### src/rtl/fetch_pkg.sv
// Shared widths, the NOP encoding and the fetch queue entry layout for the
// instruction fetch stage.
package fetch_pkg;

    localparam int PC_W    = 16;
    localparam int INSTR_W = 16;

    localparam logic [INSTR_W-1:0] NOP_INSTR = 16'h0000;

    typedef struct packed {
        logic [PC_W-1:0]    pc;
        logic [INSTR_W-1:0] instr;
    } fetch_entry_t;

endpackage

### src/rtl/fetch_queue.sv
// In-order fetch queue: synchronous FIFO of {pc, instr} entries with clear.
// Pointers carry an extra MSB so full and empty are distinguishable.
module fetch_queue
    import fetch_pkg::*;
#(
    parameter int DEPTH = 4
) (
    input  logic                   clk,
    input  logic                   i_reset,
    input  logic                   i_clear,
    input  logic                   i_push,
    input  fetch_entry_t           i_wdata,
    input  logic                   i_pop,
    output fetch_entry_t           o_head,
    output logic [$clog2(DEPTH):0] o_count,
    output logic                   o_empty,
    output logic                   o_full
);

    localparam int AW = $clog2(DEPTH);

    fetch_entry_t r_mem [DEPTH];
    logic [AW:0]  r_wr_ptr;
    logic [AW:0]  r_rd_ptr;
    logic         w_push;
    logic         w_pop;

    assign w_push = i_push && !o_full && !i_clear;
    assign w_pop  = i_pop && !o_empty && !i_clear;

    always_ff @(posedge clk) begin
        if (w_push) begin
            r_mem[r_wr_ptr[AW-1:0]] <= i_wdata;
        end
    end

    always_ff @(posedge clk) begin
        if (i_reset || i_clear) begin
            r_wr_ptr <= '0;
            r_rd_ptr <= '0;
        end else begin
            if (w_push) begin
                r_wr_ptr <= r_wr_ptr + (AW+1)'(1);
            end
            if (w_pop) begin
                r_rd_ptr <= r_rd_ptr + (AW+1)'(1);
            end
        end
    end

    assign o_head  = r_mem[r_rd_ptr[AW-1:0]];
    assign o_count = r_wr_ptr - r_rd_ptr;
    assign o_empty = (r_wr_ptr == r_rd_ptr);
    assign o_full  = (r_wr_ptr[AW] != r_rd_ptr[AW]) &&
                     (r_wr_ptr[AW-1:0] == r_rd_ptr[AW-1:0]);

endmodule

### src/rtl/fetch_unit.sv
// Instruction fetch stage: PC, credit-limited imem requests, in-order queue,
// flush/redirect on taken branch. FETCH_PERF_CNT_EN adds perf counters.
module fetch_unit
    import fetch_pkg::*;
#(
    parameter int               QDEPTH   = 4,
    parameter logic [PC_W-1:0]  RESET_PC = 16'h0000
) (
    input  logic               clk,
    input  logic               reset,
    input  logic               stall,
    input  logic               is_branch_taken,
    input  logic [PC_W-1:0]    branch_target,
    output logic               imem_req,
    output logic [PC_W-1:0]    imem_addr,
    input  logic               imem_ack,
    input  logic [INSTR_W-1:0] imem_rdata,
    output logic [INSTR_W-1:0] instr,
    output logic               instr_valid,
    output logic [PC_W-1:0]    instr_pc
`ifdef FETCH_PERF_CNT_EN
    ,
    output logic [15:0]        perf_fetched,
    output logic [15:0]        perf_flushes
`endif
);

    localparam int           CW         = $clog2(QDEPTH) + 1;
    localparam logic [CW:0]  QDEPTH_LIM = (CW+1)'(QDEPTH);

    logic [PC_W-1:0] r_pc;
    logic [PC_W-1:0] r_ret_pc;
    logic [CW-1:0]   r_outstanding;
    logic [CW-1:0]   r_drop_cnt;

    logic [CW-1:0]   w_count;
    logic            w_empty;
    logic            w_full;
    fetch_entry_t    w_head;
    fetch_entry_t    w_push_entry;
    logic            w_issue;
    logic            w_ack;
    logic            w_push;
    logic            w_pop;

    // Credits use the registered count, so a same-cycle pop never frees one.
    assign w_issue = !reset && !is_branch_taken &&
                     (({1'b0, r_outstanding} + {1'b0, w_count}) < QDEPTH_LIM);
    // Acks with nothing outstanding belong to requests issued before reset.
    assign w_ack   = imem_ack && (r_outstanding != '0);
    assign w_push  = w_ack && !is_branch_taken && (r_drop_cnt == '0) && !w_full;
    assign w_pop   = !w_empty && !stall && !is_branch_taken;

    assign w_push_entry.pc    = r_ret_pc;
    assign w_push_entry.instr = imem_rdata;

    fetch_queue #(
        .DEPTH   (QDEPTH)
    ) u_queue (
        .clk     (clk),
        .i_reset (reset),
        .i_clear (is_branch_taken),
        .i_push  (w_push),
        .i_wdata (w_push_entry),
        .i_pop   (w_pop),
        .o_head  (w_head),
        .o_count (w_count),
        .o_empty (w_empty),
        .o_full  (w_full)
    );

    always_ff @(posedge clk) begin
        if (reset) begin
            r_pc          <= RESET_PC;
            r_ret_pc      <= RESET_PC;
            r_outstanding <= '0;
            r_drop_cnt    <= '0;
        end else begin
            if (is_branch_taken) begin
                r_pc       <= branch_target;
                r_ret_pc   <= branch_target;
                r_drop_cnt <= r_outstanding - CW'(w_ack);
            end else begin
                if (w_issue) begin
                    r_pc <= r_pc + PC_W'(1);
                end
                // Dropped words belong to the pre-redirect stream and do not advance ret_pc.
                if (w_ack) begin
                    if (r_drop_cnt != '0) begin
                        r_drop_cnt <= r_drop_cnt - CW'(1);
                    end else begin
                        r_ret_pc <= r_ret_pc + PC_W'(1);
                    end
                end
            end
            case ({w_issue, w_ack})
                2'b10:   r_outstanding <= r_outstanding + CW'(1);
                2'b01:   r_outstanding <= r_outstanding - CW'(1);
                default: r_outstanding <= r_outstanding;
            endcase
        end
    end

    assign imem_req    = w_issue;
    assign imem_addr   = r_pc;
    assign instr_valid = !w_empty;
    assign instr       = w_empty ? NOP_INSTR : w_head.instr;
    assign instr_pc    = w_empty ? '0 : w_head.pc;

`ifdef FETCH_PERF_CNT_EN
    logic [15:0] r_perf_fetched;
    logic [15:0] r_perf_flushes;

    always_ff @(posedge clk) begin
        if (reset) begin
            r_perf_fetched <= '0;
            r_perf_flushes <= '0;
        end else begin
            if (w_pop && (r_perf_fetched != 16'hFFFF)) begin
                r_perf_fetched <= r_perf_fetched + 16'd1;
            end
            if (is_branch_taken && (r_perf_flushes != 16'hFFFF)) begin
                r_perf_flushes <= r_perf_flushes + 16'd1;
            end
        end
    end

    assign perf_fetched = r_perf_fetched;
    assign perf_flushes = r_perf_flushes;
`endif

endmodule
### config.mk
export PLATFORM = ihp-sg13g2
export DESIGN_NAME = fetch_unit
export DESIGN_NICKNAME = d
export VERILOG_FILES = /design/src/rtl/fetch_pkg.sv /design/src/rtl/fetch_queue.sv /design/src/rtl/fetch_unit.sv
export SDC_FILE = /design/constraint.sdc
export NUM_CORES = 1
export LEC_CHECK = 0
export BUFFER_PORTS_ARGS = -buffer_cell sg13g2_buf_1
export CAP_MARGIN = 20
export CELL_PAD_IN_SITES_DETAIL_PLACEMENT = 1
export CELL_PAD_IN_SITES_GLOBAL_PLACEMENT = 1
export CORE_ASPECT_RATIO = 0.6
export CORE_MARGIN = 20
export CORE_UTILIZATION = 43
export DETAILED_ROUTE_END_ITERATION = 10
export HOLD_SLACK_MARGIN = 0.1
export PLACE_DENSITY_LB_ADDON = 0.1
export SYNTH_ARGS = -nofsm -noshare
export SYNTH_HDL_FRONTEND = slang
export SYNTH_SLANG_ARGS = --single-unit
export TNS_END_PERCENT = 1
### constraint.sdc
create_clock -name clk -period 1.4 [get_ports clk]
set_clock_uncertainty 0.15 [all_clocks]
set_input_delay 0.28 -clock clk [delete_from_list [all_inputs] [get_ports clk]]
set_output_delay 0.28 -clock clk [all_outputs]
set_load 0.005 [all_outputs]
# Yosys cells after proc, flatten, opt, wreduce, memory -nomap -nowiden
# Memories as Yosys holds them, arrays and structs flattened. A register that Yosys moved wholly into a read port is not among the register bits.
# Index checks and enable logic that the tools add are counted.
[word_totals]
register_bits = 44
ramBits = 128
inputBits = 37
output_inout_bits = 50
elab_cells = 67
n_memories = 1
[memory_table]
columns = ["memory", "depth", "word_bits", "rd", "rd_clocked_by_memory_dff", "write_ports", "line_no", "rtl"]
rows = [
  ["u_queue.r_mem", 4, 32, 1, 1, 1, "fetch_queue.sv:22", "fetch_entry_t r_mem [DEPTH];"],
]
[op_classes]
add_sub_neg = 10
n_lt_le_gt_ge = 1
n_eq_ne = 6
n_mux = 15
reduce_logical = 28
[ops]
columns = ["operator", "count"]
rows = [
  ["16-bit 2-to-1 mux", 7],
  ["16-bit by 1-bit adder with 16-bit output, second input constant", 2],
  ["1-bit logical AND", 13],
  ["3-bit by 1-bit adder with 3-bit output, second input constant", 3],
  ["3-bit 2-to-1 mux", 3],
  ["2-bit nonzero test", 4],
  ["3-bit case mux with 2 select lines", 1],
  ["3-bit nonzero test", 2],
  ["3-bit by 1-bit subtractor with 3-bit output, second input constant", 2],
  ["1-bit logical NOT", 5],
  ["3-bit by 3-bit adder with 4-bit output", 1],
  ["4-bit by 3-bit < comparator with 1-bit output, second input constant", 1],
  ["2-bit 2-to-1 mux", 2],
  ["2-bit AND reduction", 2],
  ["3-bit equality test", 1],
  ["3-bit logical NOT", 1],
  ["3-bit by 1-bit subtractor with 3-bit output", 1],
  ["3-bit subtractor", 1],
  ["2-bit by 1-bit equality test with 1-bit output, second input constant", 1],
  ["2-bit equality test", 1],
  ["2-bit equality test, second input constant", 1],
  ["1-bit 2-to-1 mux", 2],
  ["2-bit inequality test, second input constant", 1],
  ["1-bit logical OR", 1],
  ["1-bit inequality test", 1],
]

# Depth between registers and ports, before layout
# Gate-level depths: netlist of the first run.
[depth]
depth_word = 9
depth_mapped = 10
mapped_depth_nobuf = 7

# Modules after synthesis
# Synthesis of the first run repeated with hierarchy kept, for this count alone.
[hier_totals]
hier_cells = 682
hier_area_um2 = 15525.8
[by_module_without_submodules]
columns = ["mod", "n_inst", "cells_each", "area_per_inst_um2", "seq_area_each_um2"]
rows = [
  ["fetch_queue", 1, 385, 11203.9, 6662.5],
  ["fetch_unit", 1, 297, 4321.9, 1861.6],
]

# Worst setup path before layout of the first run
# OpenSTA, ideal clock, no wires.
[synth_path]
path_kind = "flip-flop to output port"
startpoint = "register (tool-made name)"
endpoint = "output instr[0]"
arrival_ns = 1.040
required_time_ns = 0.970
setup_slack_ns = -0.070
stages_incl_launch_ff = 5
n_path_buf = 2
path_cell_list = "dfrbpq_1 > buf_1 > buf_1 > mux4_1 > and2_1"
[synth_lines]
columns = ["item", "line_no", "rtl"]
rows = [
  ["to (decl)", "fetch_unit.sv:18", "output logic [INSTR_W-1:0] instr,"],
]

# Worst setup path after layout of the first run
[layout_path]
startpoint = "register u_queue.r_wr_ptr[0]"
endpoint = "output instr[11]"
[layout_between]
elab_chain_cells = 2
[layout_rtl]
columns = ["item", "line_no", "rtl"]
rows = [
  ["from (decl)", "fetch_queue.sv:23", "logic [AW:0] r_wr_ptr;"],
  ["from (signal assigned)", "fetch_queue.sv:43", "r_wr_ptr <= r_wr_ptr + (AW+1)'(1);"],
  ["3-bit equality test", "fetch_queue.sv:53", "assign o_empty = (r_wr_ptr == r_rd_ptr);"],
  ["16-bit 2-to-1 mux", "fetch_unit.sv:107", "assign instr = w_empty ? NOP_INSTR : w_head.instr;"],
]
# Every way passes these cells.

==> results of run 1 <==
## worst min-delay path by stage
stage,from,to,depth (start not counted)
finish,u_queue.r_mem[1][26]$_DFFE_PP_,u_queue.r_mem[1][26]$_DFFE_PP_,2
global route,imem_ack,r_outstanding[2]$_SDFFE_PP0P_,5
CTS,imem_ack,r_outstanding[2]$_SDFFE_PP0P_,5
detailed placement,u_queue.r_mem[1][26]$_DFFE_PP_,u_queue.r_mem[1][26]$_DFFE_PP_,2
global placement,u_queue.r_mem[2][20]$_DFFE_PP_,u_queue.r_mem[2][20]$_DFFE_PP_,2
floorplan,u_queue.r_mem[1][19]$_DFFE_PP_,u_queue.r_mem[1][19]$_DFFE_PP_,2
## through the flow
step	cell area, µm²	TNS, ns
after floorplan	17100	-3.75
after global placement	18600	-30.93
after CTS	21200	-27.20
final	21500	-26.46
after detailed placement	18600	-37.46
after global routing	21500	-45.36
## per-layer routing
metal   GRT usage  vias up
Metal5          0        -
Metal4    0.00118        0
Metal3      0.135       63
Metal2      0.203     3069
Metal1          -     3464
## cells by family after synthesis
family	after synthesis	share of synthesized area
xor+xnor	33	0.0303
simple gates	204	0.118
flops	174	0.538
buf+inv	87	0.0556
compound gates	71	0.0425
mux	152	0.215
other cells	1	0.000458
## placed cells by master, fill, tap and decap left out, drive strengths merged
cell and n:
dlygate4sd3 34, dfrbpq 174, a21o 2, inv 33
nand2b 12, a221oi 1, o21ai 33, mux4 32
nor4 14, a22oi 6, mux2 120, nor2b 6
buf 311, or3 2, nand2 37, nor2 35
a21oi 29, and2 40, nor3 22, and4 4
nand3 11, nand4 11, xor2 8, nand3b 1
xnor2 25, and3 5, tiehi 174, or2 1
or4 3
## flip-flops by register name, indices dropped and copies added (netlist names), named ones only
register	cells
u_queue.r_mem	128
imem_addr	16
r_ret_pc	16
r_drop_cnt	3
r_outstanding	3
u_queue.r_rd_ptr	3
u_queue.r_wr_ptr	3
## power groups by stage
stage	clock, mW	sequential, mW	combinational [mW]
floorplan	0	7.67	0.855
global placement	0	7.72	1.12
detailed placement	0	7.75	1.15
CTS	5.15	7.70	1.26
global route	5.38	7.74	1.41
finish	5.10	7.70	1.29
## area by class of cell
| class | instances | area share |
|---|---|---|
| Clock buffer | 49 | 0.0699 |
| Sequential cell | 174 | 0.397 |
| Multi-Input combinational cell | 460 | 0.305 |
| Clock inverter | 14 | 0.00354 |
| Inverter | 19 | 0.00540 |
| Tie cell | 174 | 0.0587 |
| Timing Repair Buffer | 296 | 0.161 |
## critical path: stages (launching register included)
cell and delay [ns]:
dfrbpq_2 0.20, xor2_1 0.12, buf_1 0.09, or3_1 0.18, buf_8 0.12, buf_8 0.08
and2_1 0.08, buf_2 0.09
## cells in the mapped netlist
master and n:
nand2b_1 11, or2_1 1, xnor2_1 25, nor4_1 11
and3_1 5, or3_1 2, buf_8 11, inv_4 1
or4_1 3, and2_1 40, a221oi_1 1, buf_4 11
a22oi_1 6, a21oi_2 1, mux4_1 32, dfrbpq_1 174
o21ai_1 33, nand4_1 11, xor2_1 8, a21o_1 2
nor2_1 35, nor4_2 3, buf_1 36, buf_2 10
tiehi 1, mux2_1 120, inv_1 18, nand3b_1 1
a21oi_1 28, nand2b_2 1, nand2_1 37, and4_1 4
nand3_1 11, nor3_1 22, nor2b_1 6
## repair_timing
item	CTS	global route
pin swaps	22	16
hold endpoints to repair	101	0
hold buffers	34	0
setup buffers	13	11
setup endpoints to repair	196	202
gates resized for setup	64	48
==> metrics.md, run 1 <==
| Metric | Value |
|---|---|
| Status | `finished with violations` |
| Violated checks | `max-fanout violations, negative setup slack` |
| CTS Sinks | `174` |
| Fillers | `2111` |
| R2R Setup Slk | `-0.27 ns` |
| Hpwl dp | `25200 µm` |
| Routed length on Metal3 | `15100 µm` |
| DRT iter0 DRCs | `266` |
| Final hold vios | `0` |
| Port bufs | `86` |
| Dominant cell type by area after synthesis | `dfrbpq_1` |
| Worst setup startpoint | `u_queue.r_wr_ptr[0]$_SDFFE_PP0P_` |
| Initial antenna violation count | `0` |
| Metal4 wire length | `319 µm` |
| Via-to-Cell Ratio | `5.56` |
| Max H-tree Level | `5` |
| Period utilization | `1.26` |
| GRT Overall Usage | `0.0832` |
| # setup viols final | `190` |
| Sequential power share | `0.546` |
| Synth warnings | `1` |
| Post-route ant nets | `0` |
| F_max | `0.566 GHz` |
| Mapped Avg Cell Area | `21.9 µm²` |
| Share of layout cells above drive strength 1 | `0.164` |
| Worst min-delay path class | `reg -> reg` |
| Slew @ Worst Pin | `0.252 ns` |
| Max-fanout violation count | `1` |
| Worst Path Max Fanout | `6` |
| Number of I/O pins | `87` |
| GR Overflow Total | `0` |
| Slew headroom | `0.899` |
| Synth top area share | `0.538` |
| Final WL | `34200 µm` |
| TritonCTS clock tree | `done` |
| Max Slew Vio Count | `0` |
| Die width | `288 µm` |
| Worst Setup Start Kind | `register` |
| Largest net degree at the start of global routing | `17` |
| Metal2 wire length | `18800 µm` |
| Multi-input gate area | `6570 µm²` |
| CTS Buf Count | `49` |
| Number of global-route vias before repair | `7442` |
| Crit. End Element | `output port` |
| Placed insts | `1065` |
| Placeable Area | `35500 µm²` |
| Fin crit period | `1.77 ns` |
| Clk buf depth | `3` |
| R2r startpoint | `u_queue.r_rd_ptr[0]$_SDFFE_PP0P_` |
| Max-Cap Viols | `0` |
| Synth-to-Final Area Change | `35.9%` |
| CP Class | `reg -> out` |
| Fin util | `0.606` |
| Sequential area share after synthesis | `0.538` |
| Row cnt | `38` |
| Reg2reg path depth | `10` |
| Maximum VDD drop | `7910 µV` |
| Lkg Pwr | `931 nW` |
| Root Driver | `buf_8` |
| Synthesized area | `15800 µm²` |
| DRT Pass-1 Iters | `4` |
| Register area | `8540 µm²` |
| Worst Path Arrival | `1.34 ns` |
| Register bit total from synthesis | `174` |
| WL per Instance | `28.9 µm` |
| Pre-CTS setup slack | `-0.430 ns` |
| Clock share of power | `0.362` |
| Distinct cells, synth | `35` |
| Combinational group share of total power | `0.092` |
| Top post-synthesis cells by area | `dfrbpq_1 (54%), mux2_1 (14%), mux4_1 (7.7%), and2_1 (2.3%), xnor2_1 (2.3%)` |
| First-pass GRT wire length | `52700 µm` |
| N_diodes | `0` |
| Die Span Y | `189 µm` |
| RePlAce Congestion | `0.478` |
| Cell count after synthesis | `722` |
| Switching part of the total | `0.169` |
| TAP cells | `0` |
| Post-layout power | `14.1 mW` |
| Via count | `6596` |
| Crit path to | `instr[11]` |
| Worst EP required | `0.97 ns` |
| Pint | `11.7 mW` |
| Number of remaining DRC errors | `0` |
| Skew-Pair Late Insertion Delay | `0.38 ns` |
| Pwr Density | `655 nW/µm²` |
| Worst-case hold slack | `0.134 ns` |
| Final nets | `1211` |
| Die area | `54300 µm²` |
| Switching pwr | `2.39 mW` |
| Initial Utilization | `0.446` |
| Final Non-Filler Cells | `1186` |
| Unrepaired setup endpoints after global routing | `yes` |
| RR Endpoint | `imem_addr[9]$_SDFFE_PP0P_` |
| Max Used Layer | `Metal4` |
| Final worst setup slack | `-0.366 ns` |
| Reg clk slew, reported paths | `0.03 ns` |
Note: power is estimated with default switching activity, not from simulation.
==> run 2: changes to the inputs <==
--- a/config.mk
+++ b/config.mk
@@ -9,9 +9,8 @@
 export CAP_MARGIN = 20
 export CELL_PAD_IN_SITES_DETAIL_PLACEMENT = 1
 export CELL_PAD_IN_SITES_GLOBAL_PLACEMENT = 1
-export CORE_ASPECT_RATIO = 0.6
 export CORE_MARGIN = 20
-export CORE_UTILIZATION = 43
+export CORE_UTILIZATION = 45
 export DETAILED_ROUTE_END_ITERATION = 10
 export HOLD_SLACK_MARGIN = 0.1
 export PLACE_DENSITY_LB_ADDON = 0.1
==> run 2 against run 1 <==
Compared with the run above: the flow still finishes with violations (max-fanout violations, negative setup slack); final area is 1.8% lower; worst hold slack worse by 0.039 ns; sequential share of layout area is 0.75 points higher; clock power hardly changed; sequential cell count stayed put; register-to-register slack better by 0.14 ns; final cell count is 1.5% lower; highest routed layer is now Metal5; total power is 0.35% lower; global-route usage is 0.19 points higher; maximum frequency is 1.2% higher; critical endpoint is now imem_req; critical path depth is 1 higher.
==> metrics.md, run 2 (synthesis gave the netlist of run 1 again) <==
| Metric | Value |
|---|---|
| F_max | `0.573 GHz (+1.2%)` |
| Clk buf depth | `3 (unchanged)` |
| Hpwl dp | `24700 µm (-2.1%)` |
| DRT iter0 DRCs | `263 (-1.1%)` |
| Die Span Y | `228 µm (+21%)` |
| Worst min-delay path class | `in -> reg` |
| Final hold vios | `0 (unchanged)` |
| Lkg Pwr | `850 nW (-8.6%)` |
| GR Overflow Total | `0 (unchanged)` |
| Root Driver | `buf_8` |
| Number of remaining DRC errors | `0 (unchanged)` |
| Final worst setup slack | `-0.344 ns (+0.0217 ns)` |
| Row cnt | `48 (+26%)` |
| Max H-tree Level | `5 (unchanged)` |
| Final Non-Filler Cells | `1168 (-1.5%)` |
| Worst Path Max Fanout | `7 (+1)` |
| CTS Sinks | `174 (unchanged)` |
| Worst-case hold slack | `0.0956 ns (-0.0388 ns)` |
| Port bufs | `86 (unchanged)` |
| Number of global-route vias before repair | `7161 (-3.8%)` |
| Final WL | `32600 µm (-4.8%)` |
| Commonest non-fill, non-tap cell in the layout | `tiehi` |
| Via count | `6393 (-3.1%)` |
| Slew headroom | `0.865 (-0.0347)` |
| Placeable Area | `34000 µm² (-4.3%)` |
| Largest net degree at the start of global routing | `17 (unchanged)` |
| Worst EP required | `0.97 ns (about the same)` |
| Die width | `228 µm (-21%)` |
| Max Slew Vio Count | `0 (unchanged)` |
| Unrepaired setup endpoints after global routing | `yes` |
| Metal4 wire length | `284 µm (-11%)` |
| Fin crit period | `1.74 ns (-0.0217 ns)` |
| Placed insts | `1061 (-0.38%)` |
| Routed length on Metal3 | `12900 µm (-14%)` |
| Worst setup startpoint | `u_queue.r_rd_ptr[1]$_SDFFE_PP0P_` |
| Largest register FFs | `128 (unchanged)` |
| Via-to-Cell Ratio | `5.47 (-1.6%)` |
| Number of I/O pins | `87 (unchanged)` |
| R2r startpoint | `u_queue.r_rd_ptr[1]$_SDFFE_PP0P_` |
| First-pass GRT wire length | `50800 µm (-3.6%)` |
| Combinational group share of total power | `0.090 (-0.002)` |
| TritonCTS clock tree | `done` |
| Design Area, Final | `21100 µm² (-1.8%)` |
| GRT Overall Usage | `0.0851 (+0.00191)` |
| Skew-Pair Late Insertion Delay | `0.38 ns (about the same)` |
| Pwr Density | `665 nW/µm² (+1.5%)` |
| Period utilization | `1.25 (-0.0155)` |
| Maximum VDD drop | `11300 µV (+43%)` |
| Violated checks | `max-fanout violations, negative setup slack` |
| Post-route ant nets | `0 (unchanged)` |
| Synth-to-Final Area Change | `33.4%` |
| Placed Area | `18700 µm² (+0.34%)` |
| Max-fanout violation count | `1 (unchanged)` |
| Status | `finished with violations` |
| Clock share of power | `0.363 (about the same)` |
| Initial antenna violation count | `0 (unchanged)` |
| Switching part of the total | `0.168 (-0.000990)` |
| Final nets | `1193 (-1.5%)` |
| CP Class | `reg -> out` |
| Crit. End Element | `output port` |
| RePlAce Congestion | `0.512 (+6.9%)` |
| Initial Utilization | `0.466 (+0.0202)` |
| Share of layout cells above drive strength 1 | `0.141 (-0.0223)` |
| Leading cell types in the layout, fill and taps excluded | `tiehi (174), dfrbpq_1 (166), buf_1 (160), mux2_1 (120), buf_8 (65)` |
| Fillers | `2023 (-4.2%)` |
| DRT Pass-1 Iters | `4 (unchanged)` |
| WL per Instance | `27.9 µm (-3.3%)` |
| Metal2 wire length | `19400 µm (+3.0%)` |
| Register area | `8540 µm² (unchanged)` |
| Hold wc startpoint | `stall` |
| N_diodes | `0 (unchanged)` |
| Worst Path Arrival | `1.31 ns (-0.03 ns)` |
| Worst Setup Start Kind | `register` |
| Die area | `51800 µm² (-4.6%)` |
| Post-layout power | `14.0 mW (-0.35%)` |
| Switching pwr | `2.36 mW (-0.94%)` |
| Max-Cap Viols | `0 (unchanged)` |
| Slew @ Worst Pin | `0.339 ns (+0.0871 ns)` |
| Multi-input gate area | `6520 µm² (-0.66%)` |
| CTS Buf Count | `49 (unchanged)` |
| Reg clk slew, reported paths | `0.03 ns (about the same)` |
| Pint | `11.7 mW (-0.23%)` |
| # setup viols final | `168 (-12%)` |
| TAP cells | `0 (unchanged)` |
| Sequential power share | `0.548 (+0.002)` |
-- run 2: routing by layer --
metal | share of wire | global-route usage | vias to the layer above
Metal2 | 0.59 | 0.228 | 2893
Metal1 | - | - | 3430
Metal4 | 0.0087 | 0.000341 | 2
Metal5 | 0.00015 | 0 | -
Metal3 | 0.40 | 0.123 | 68
-- run 2: power groups by stage --
stage / combinational (mW) / sequential, mW / clock [mW]
floorplan: 0.855 / 7.67 / 0
global placement: 1.12 / 7.72 / 0
detailed placement: 1.17 / 7.75 / 0
CTS: 1.25 / 7.69 / 5.15
global route: 1.38 / 7.74 / 5.36
finish: 1.26 / 7.69 / 5.09
-- run 2: worst paths after layout --
| check | end | slack (ns) | depth (start not counted) |
|---|---|---|---|
| max | imem_req | -0.34 | 8 |
| min | register | 0.1 | 5 |
| max reg2reg | imem_addr[1]$_SDFFE_PP0P_ | -0.13 | 10 |
| min reg2reg | u_queue.r_mem[1][19]$_DFFE_PP_ | 0.13 | 2 |
-- run 2: metrics by stage --
stage | setup WS [ns] | TNS [ns] | utilization
after floorplan | -0.0698 | -3.75 | -
after global placement | -0.158 | -19.58 | 0.549
after detailed placement | -0.211 | -25.91 | 0.549
after CTS | -0.351 | -21.32 | 0.616
after global routing | -0.416 | -31.05 | 0.622
final | -0.344 | -18.04 | 0.622
-- run 2: what timing repair did --
action	CTS	global route
setup buffers	7	5
gates resized for setup	18	39
pin swaps	9	14
hold buffers	32	0
hold endpoints to repair	96	0
endpoints found under the setup margin	176	201
-- run 2: final cells by class --
| cell class | count | share of cell area |
|---|---|---|
| Clock buffer | 49 | 0.0712 |
| Inverter | 19 | 0.00558 |
| Clock inverter | 14 | 0.00361 |
| Timing Repair Buffer | 278 | 0.147 |
| Sequential cell | 174 | 0.404 |
| Multi-Input combinational cell | 460 | 0.309 |
| Tie cell | 174 | 0.0598 |
-- run 2: worst max-delay path, cell delays in order (launching register included) --
cell and delay, ns:
dfrbpq_2 0.19, xor2_1 0.11, buf_1 0.08, buf_2 0.09, or3_1 0.20, nand3_1 0.06
buf_4 0.11, inv_8 0.04, buf_8 0.07
==> run 3: changes to the inputs <==
--- a/config.mk
+++ b/config.mk
@@ -17,4 +17,4 @@
 export SYNTH_ARGS = -nofsm -noshare
 export SYNTH_HDL_FRONTEND = slang
 export SYNTH_SLANG_ARGS = --single-unit
-export TNS_END_PERCENT = 1
+export TNS_END_PERCENT = 5
==> run 3 against run 2 <==
Compared with the run above: the run still ends with max-fanout violations, negative setup slack unresolved; register-to-register slack hardly changed; sequential power hardly changed; highest routed layer unchanged; via count hardly changed; worst setup slack worse by 0.0049 ns; sequential cell count stayed put; maximum frequency is 0.28% lower; clock power hardly changed; first-iteration DRC count is 2.3% higher; non-clock buffer count is 1 higher; combinational power hardly changed; count of clock-buffer cells in the layout stayed put; worst hold slack hardly changed.
==> metrics.md, run 3 (synthesis gave the netlist of run 1 again) <==
| Metric | Value |
|---|---|
| Row cnt | `48 (unchanged)` |
| Max-fanout violation count | `1 (unchanged)` |
| Port bufs | `86 (unchanged)` |
| Design Area, Final | `21100 µm² (about the same)` |
| Number of global-route vias before repair | `7163 (+0.028%)` |
| DRT iter0 DRCs | `269 (+2.3%)` |
| CP Class | `reg -> out` |
| Worst-case hold slack | `0.0954 ns (-0.000194 ns)` |
| Clock share of power | `0.363 (about the same)` |
| Die width | `228 µm (unchanged)` |
| Skew-Pair Late Insertion Delay | `0.38 ns (about the same)` |
| Switching part of the total | `0.168 (about the same)` |
| Post-route ant nets | `0 (unchanged)` |
| Unrepaired setup endpoints after global routing | `yes` |
| Share of layout cells above drive strength 1 | `0.145 (+0.00330)` |
| Worst Setup Start Kind | `register` |
| Final WL | `32600 µm (about the same)` |
| GR Overflow Total | `0 (unchanged)` |
| Pre-CTS setup slack | `-0.211 ns (unchanged)` |
| Max-Cap Viols | `0 (unchanged)` |
| Leading cell types in the layout, fill and taps excluded | `tiehi (174), dfrbpq_1 (166), buf_1 (157), mux2_1 (120), buf_8 (65)` |
| Initial Utilization | `0.466 (unchanged)` |
| Switching pwr | `2.36 mW (about the same)` |
| TritonCTS clock tree | `done` |
| Fillers | `2025 (+0.099%)` |
| Final nets | `1194 (+0.084%)` |
| Largest register FFs | `128 (unchanged)` |
| WL per Instance | `27.9 µm (-0.13%)` |
| TAP cells | `0 (unchanged)` |
| TNS Setup | `-17.61 ns (+0.433 ns)` |
| Placeable Area | `34000 µm² (unchanged)` |
| Worst EP required | `0.97 ns (about the same)` |
| Worst Path Arrival | `1.32 ns (about the same)` |
| Lkg Pwr | `849 nW (-0.13%)` |
| Reg clk slew, reported paths | `0.03 ns (about the same)` |
| Max H-tree Level | `5 (unchanged)` |
| Routed length on Metal3 | `12900 µm (about the same)` |
| CTS Buf Count | `49 (unchanged)` |
| Slew @ Worst Pin | `0.369 ns (+0.0302 ns)` |
| Via count | `6394 (+0.016%)` |
| Clk buf depth | `3 (unchanged)` |
| R2R Setup Slk | `-0.12 ns (about the same)` |
| Die area | `51800 µm² (unchanged)` |
| Worst min-delay path class | `in -> reg` |
| Pint | `11.7 mW (about the same)` |
| Hpwl dp | `24700 µm (unchanged)` |
| CTS Sinks | `174 (unchanged)` |
| Hold Path Depth | `5 (unchanged)` |
| Metal4 wire length | `286 µm (+0.70%)` |
| R2r startpoint | `u_queue.r_rd_ptr[1]$_SDFFE_PP0P_` |
| Status | `finished with violations` |
| RR Endpoint | `imem_addr[13]$_SDFFE_PP0P_` |
| DRT Pass-1 Iters | `4 (unchanged)` |
| Combinational group share of total power | `0.090 (about the same)` |
| Max Used Layer | `Metal5` |
| Maximum VDD drop | `11300 µV (about the same)` |
| # setup viols final | `169 (+0.60%)` |
| Period utilization | `1.25 (+0.00350)` |
| Initial antenna violation count | `0 (unchanged)` |
| Max Slew Vio Count | `0 (unchanged)` |
| Violated checks | `max-fanout violations, negative setup slack` |
| Hold wc startpoint | `stall` |
| Number of remaining DRC errors | `0 (unchanged)` |
| Worst Path Max Fanout | `7 (unchanged)` |
| N_diodes | `0 (unchanged)` |
| GRT Overall Usage | `0.0851 (about the same)` |
| Post-layout power | `14.0 mW (unchanged)` |
| Slew headroom | `0.853 (-0.0120)` |
| Via-to-Cell Ratio | `5.47 (about the same)` |
| Number of I/O pins | `87 (unchanged)` |
| First-pass GRT wire length | `50900 µm (about the same)` |
| Metal2 wire length | `19400 µm (about the same)` |
| Pwr Density | `664 nW/µm² (about the same)` |
| Root Driver | `buf_8` |
| RePlAce Congestion | `0.512 (unchanged)` |
| Die Span Y | `228 µm (unchanged)` |
| Register area | `8540 µm² (unchanged)` |
| Synth-to-Final Area Change | `33.5% (about the same)` |
| Worst setup startpoint | `u_queue.r_rd_ptr[1]$_SDFFE_PP0P_` |
| F_max | `0.572 GHz (-0.28%)` |
| Final hold vios | `0 (unchanged)` |
| Placed Area | `18700 µm² (unchanged)` |
| Crit. End Element | `output port` |
| Commonest non-fill, non-tap cell in the layout | `tiehi` |
| Sequential power share | `0.548 (about the same)` |
| Fin crit period | `1.75 ns (+0.00490 ns)` |
| Largest net degree at the start of global routing | `17 (unchanged)` |
| Final worst setup slack | `-0.349 ns (-0.00490 ns)` |
| Reg2reg path depth | `9 (-1)` |
| Multi-input gate area | `6520 µm² (unchanged)` |
## run 3: worst max-delay path by stage
stage | slack (ns) | end | depth (start not counted)
6_report | -0.35 | imem_req | 8
5_1_grt | -0.42 | instr_pc[3] | 6
4_1_cts | -0.35 | instr_pc[3] | 7
3_5_place_dp | -0.21 | u_queue.r_mem[3][16]$_DFFE_PP_ | 8
3_3_place_gp | -0.16 | r_ret_pc[11]$_SDFFE_PP0P_ | 9
2_1_floorplan | -0.07 | instr[0] | 4
## run 3: metrics by stage
stage | instances | util
floorplan | 895 | -
global placement | 1061 | 0.549
detailed placement | 1061 | 0.549
CTS | 1164 | 0.616
global route | 1169 | 0.622
finish | 1169 | 0.622
## run 3: worst max-delay path, cell delays in order, from the launching register on
cell and delay (ns):
dfrbpq_2 0.19, xor2_1 0.11, buf_1 0.08, buf_2 0.09
or3_1 0.20, nand3_1 0.06, buf_4 0.11, inv_8 0.04
buf_8 0.07
## run 3: per-layer routing
| layer | vias up | track usage |
|---|---|---|
| Metal4 | 2 | 0.000341 |
| Metal2 | 2896 | 0.228 |
| Metal1 | 3431 | - |
| Metal5 | - | 0 |
| Metal3 | 65 | 0.123 |
## run 3: power groups by stage
stage	Combinational, mW	Clock (mW)	Sequential (mW)
floorplan	0.855	0	7.67
global placement	1.12	0	7.72
detailed placement	1.17	0	7.75
CTS	1.25	5.15	7.69
global route	1.38	5.36	7.74
finish	1.26	5.09	7.69
## run 3: what timing repair did
| item | 4_1_cts | 5_1_grt |
|---|---|---|
| setup buffers | 8 | 5 |
| hold buffers | 32 | 0 |
| endpoints found under the hold margin | 97 | 0 |
| endpoints found under the setup margin | 176 | 201 |
| pin swaps | 12 | 13 |
| gates resized for setup | 21 | 40 |
## run 3: area by class of cell
cell class	count	share of cell area
sequential	174	0.404
multi-input combinational	460	0.309
clock inverter	14	0.00361
tie	174	0.0597
timing repair buffer	279	0.147
clock buffer	49	0.0712
inverter	19	0.00558
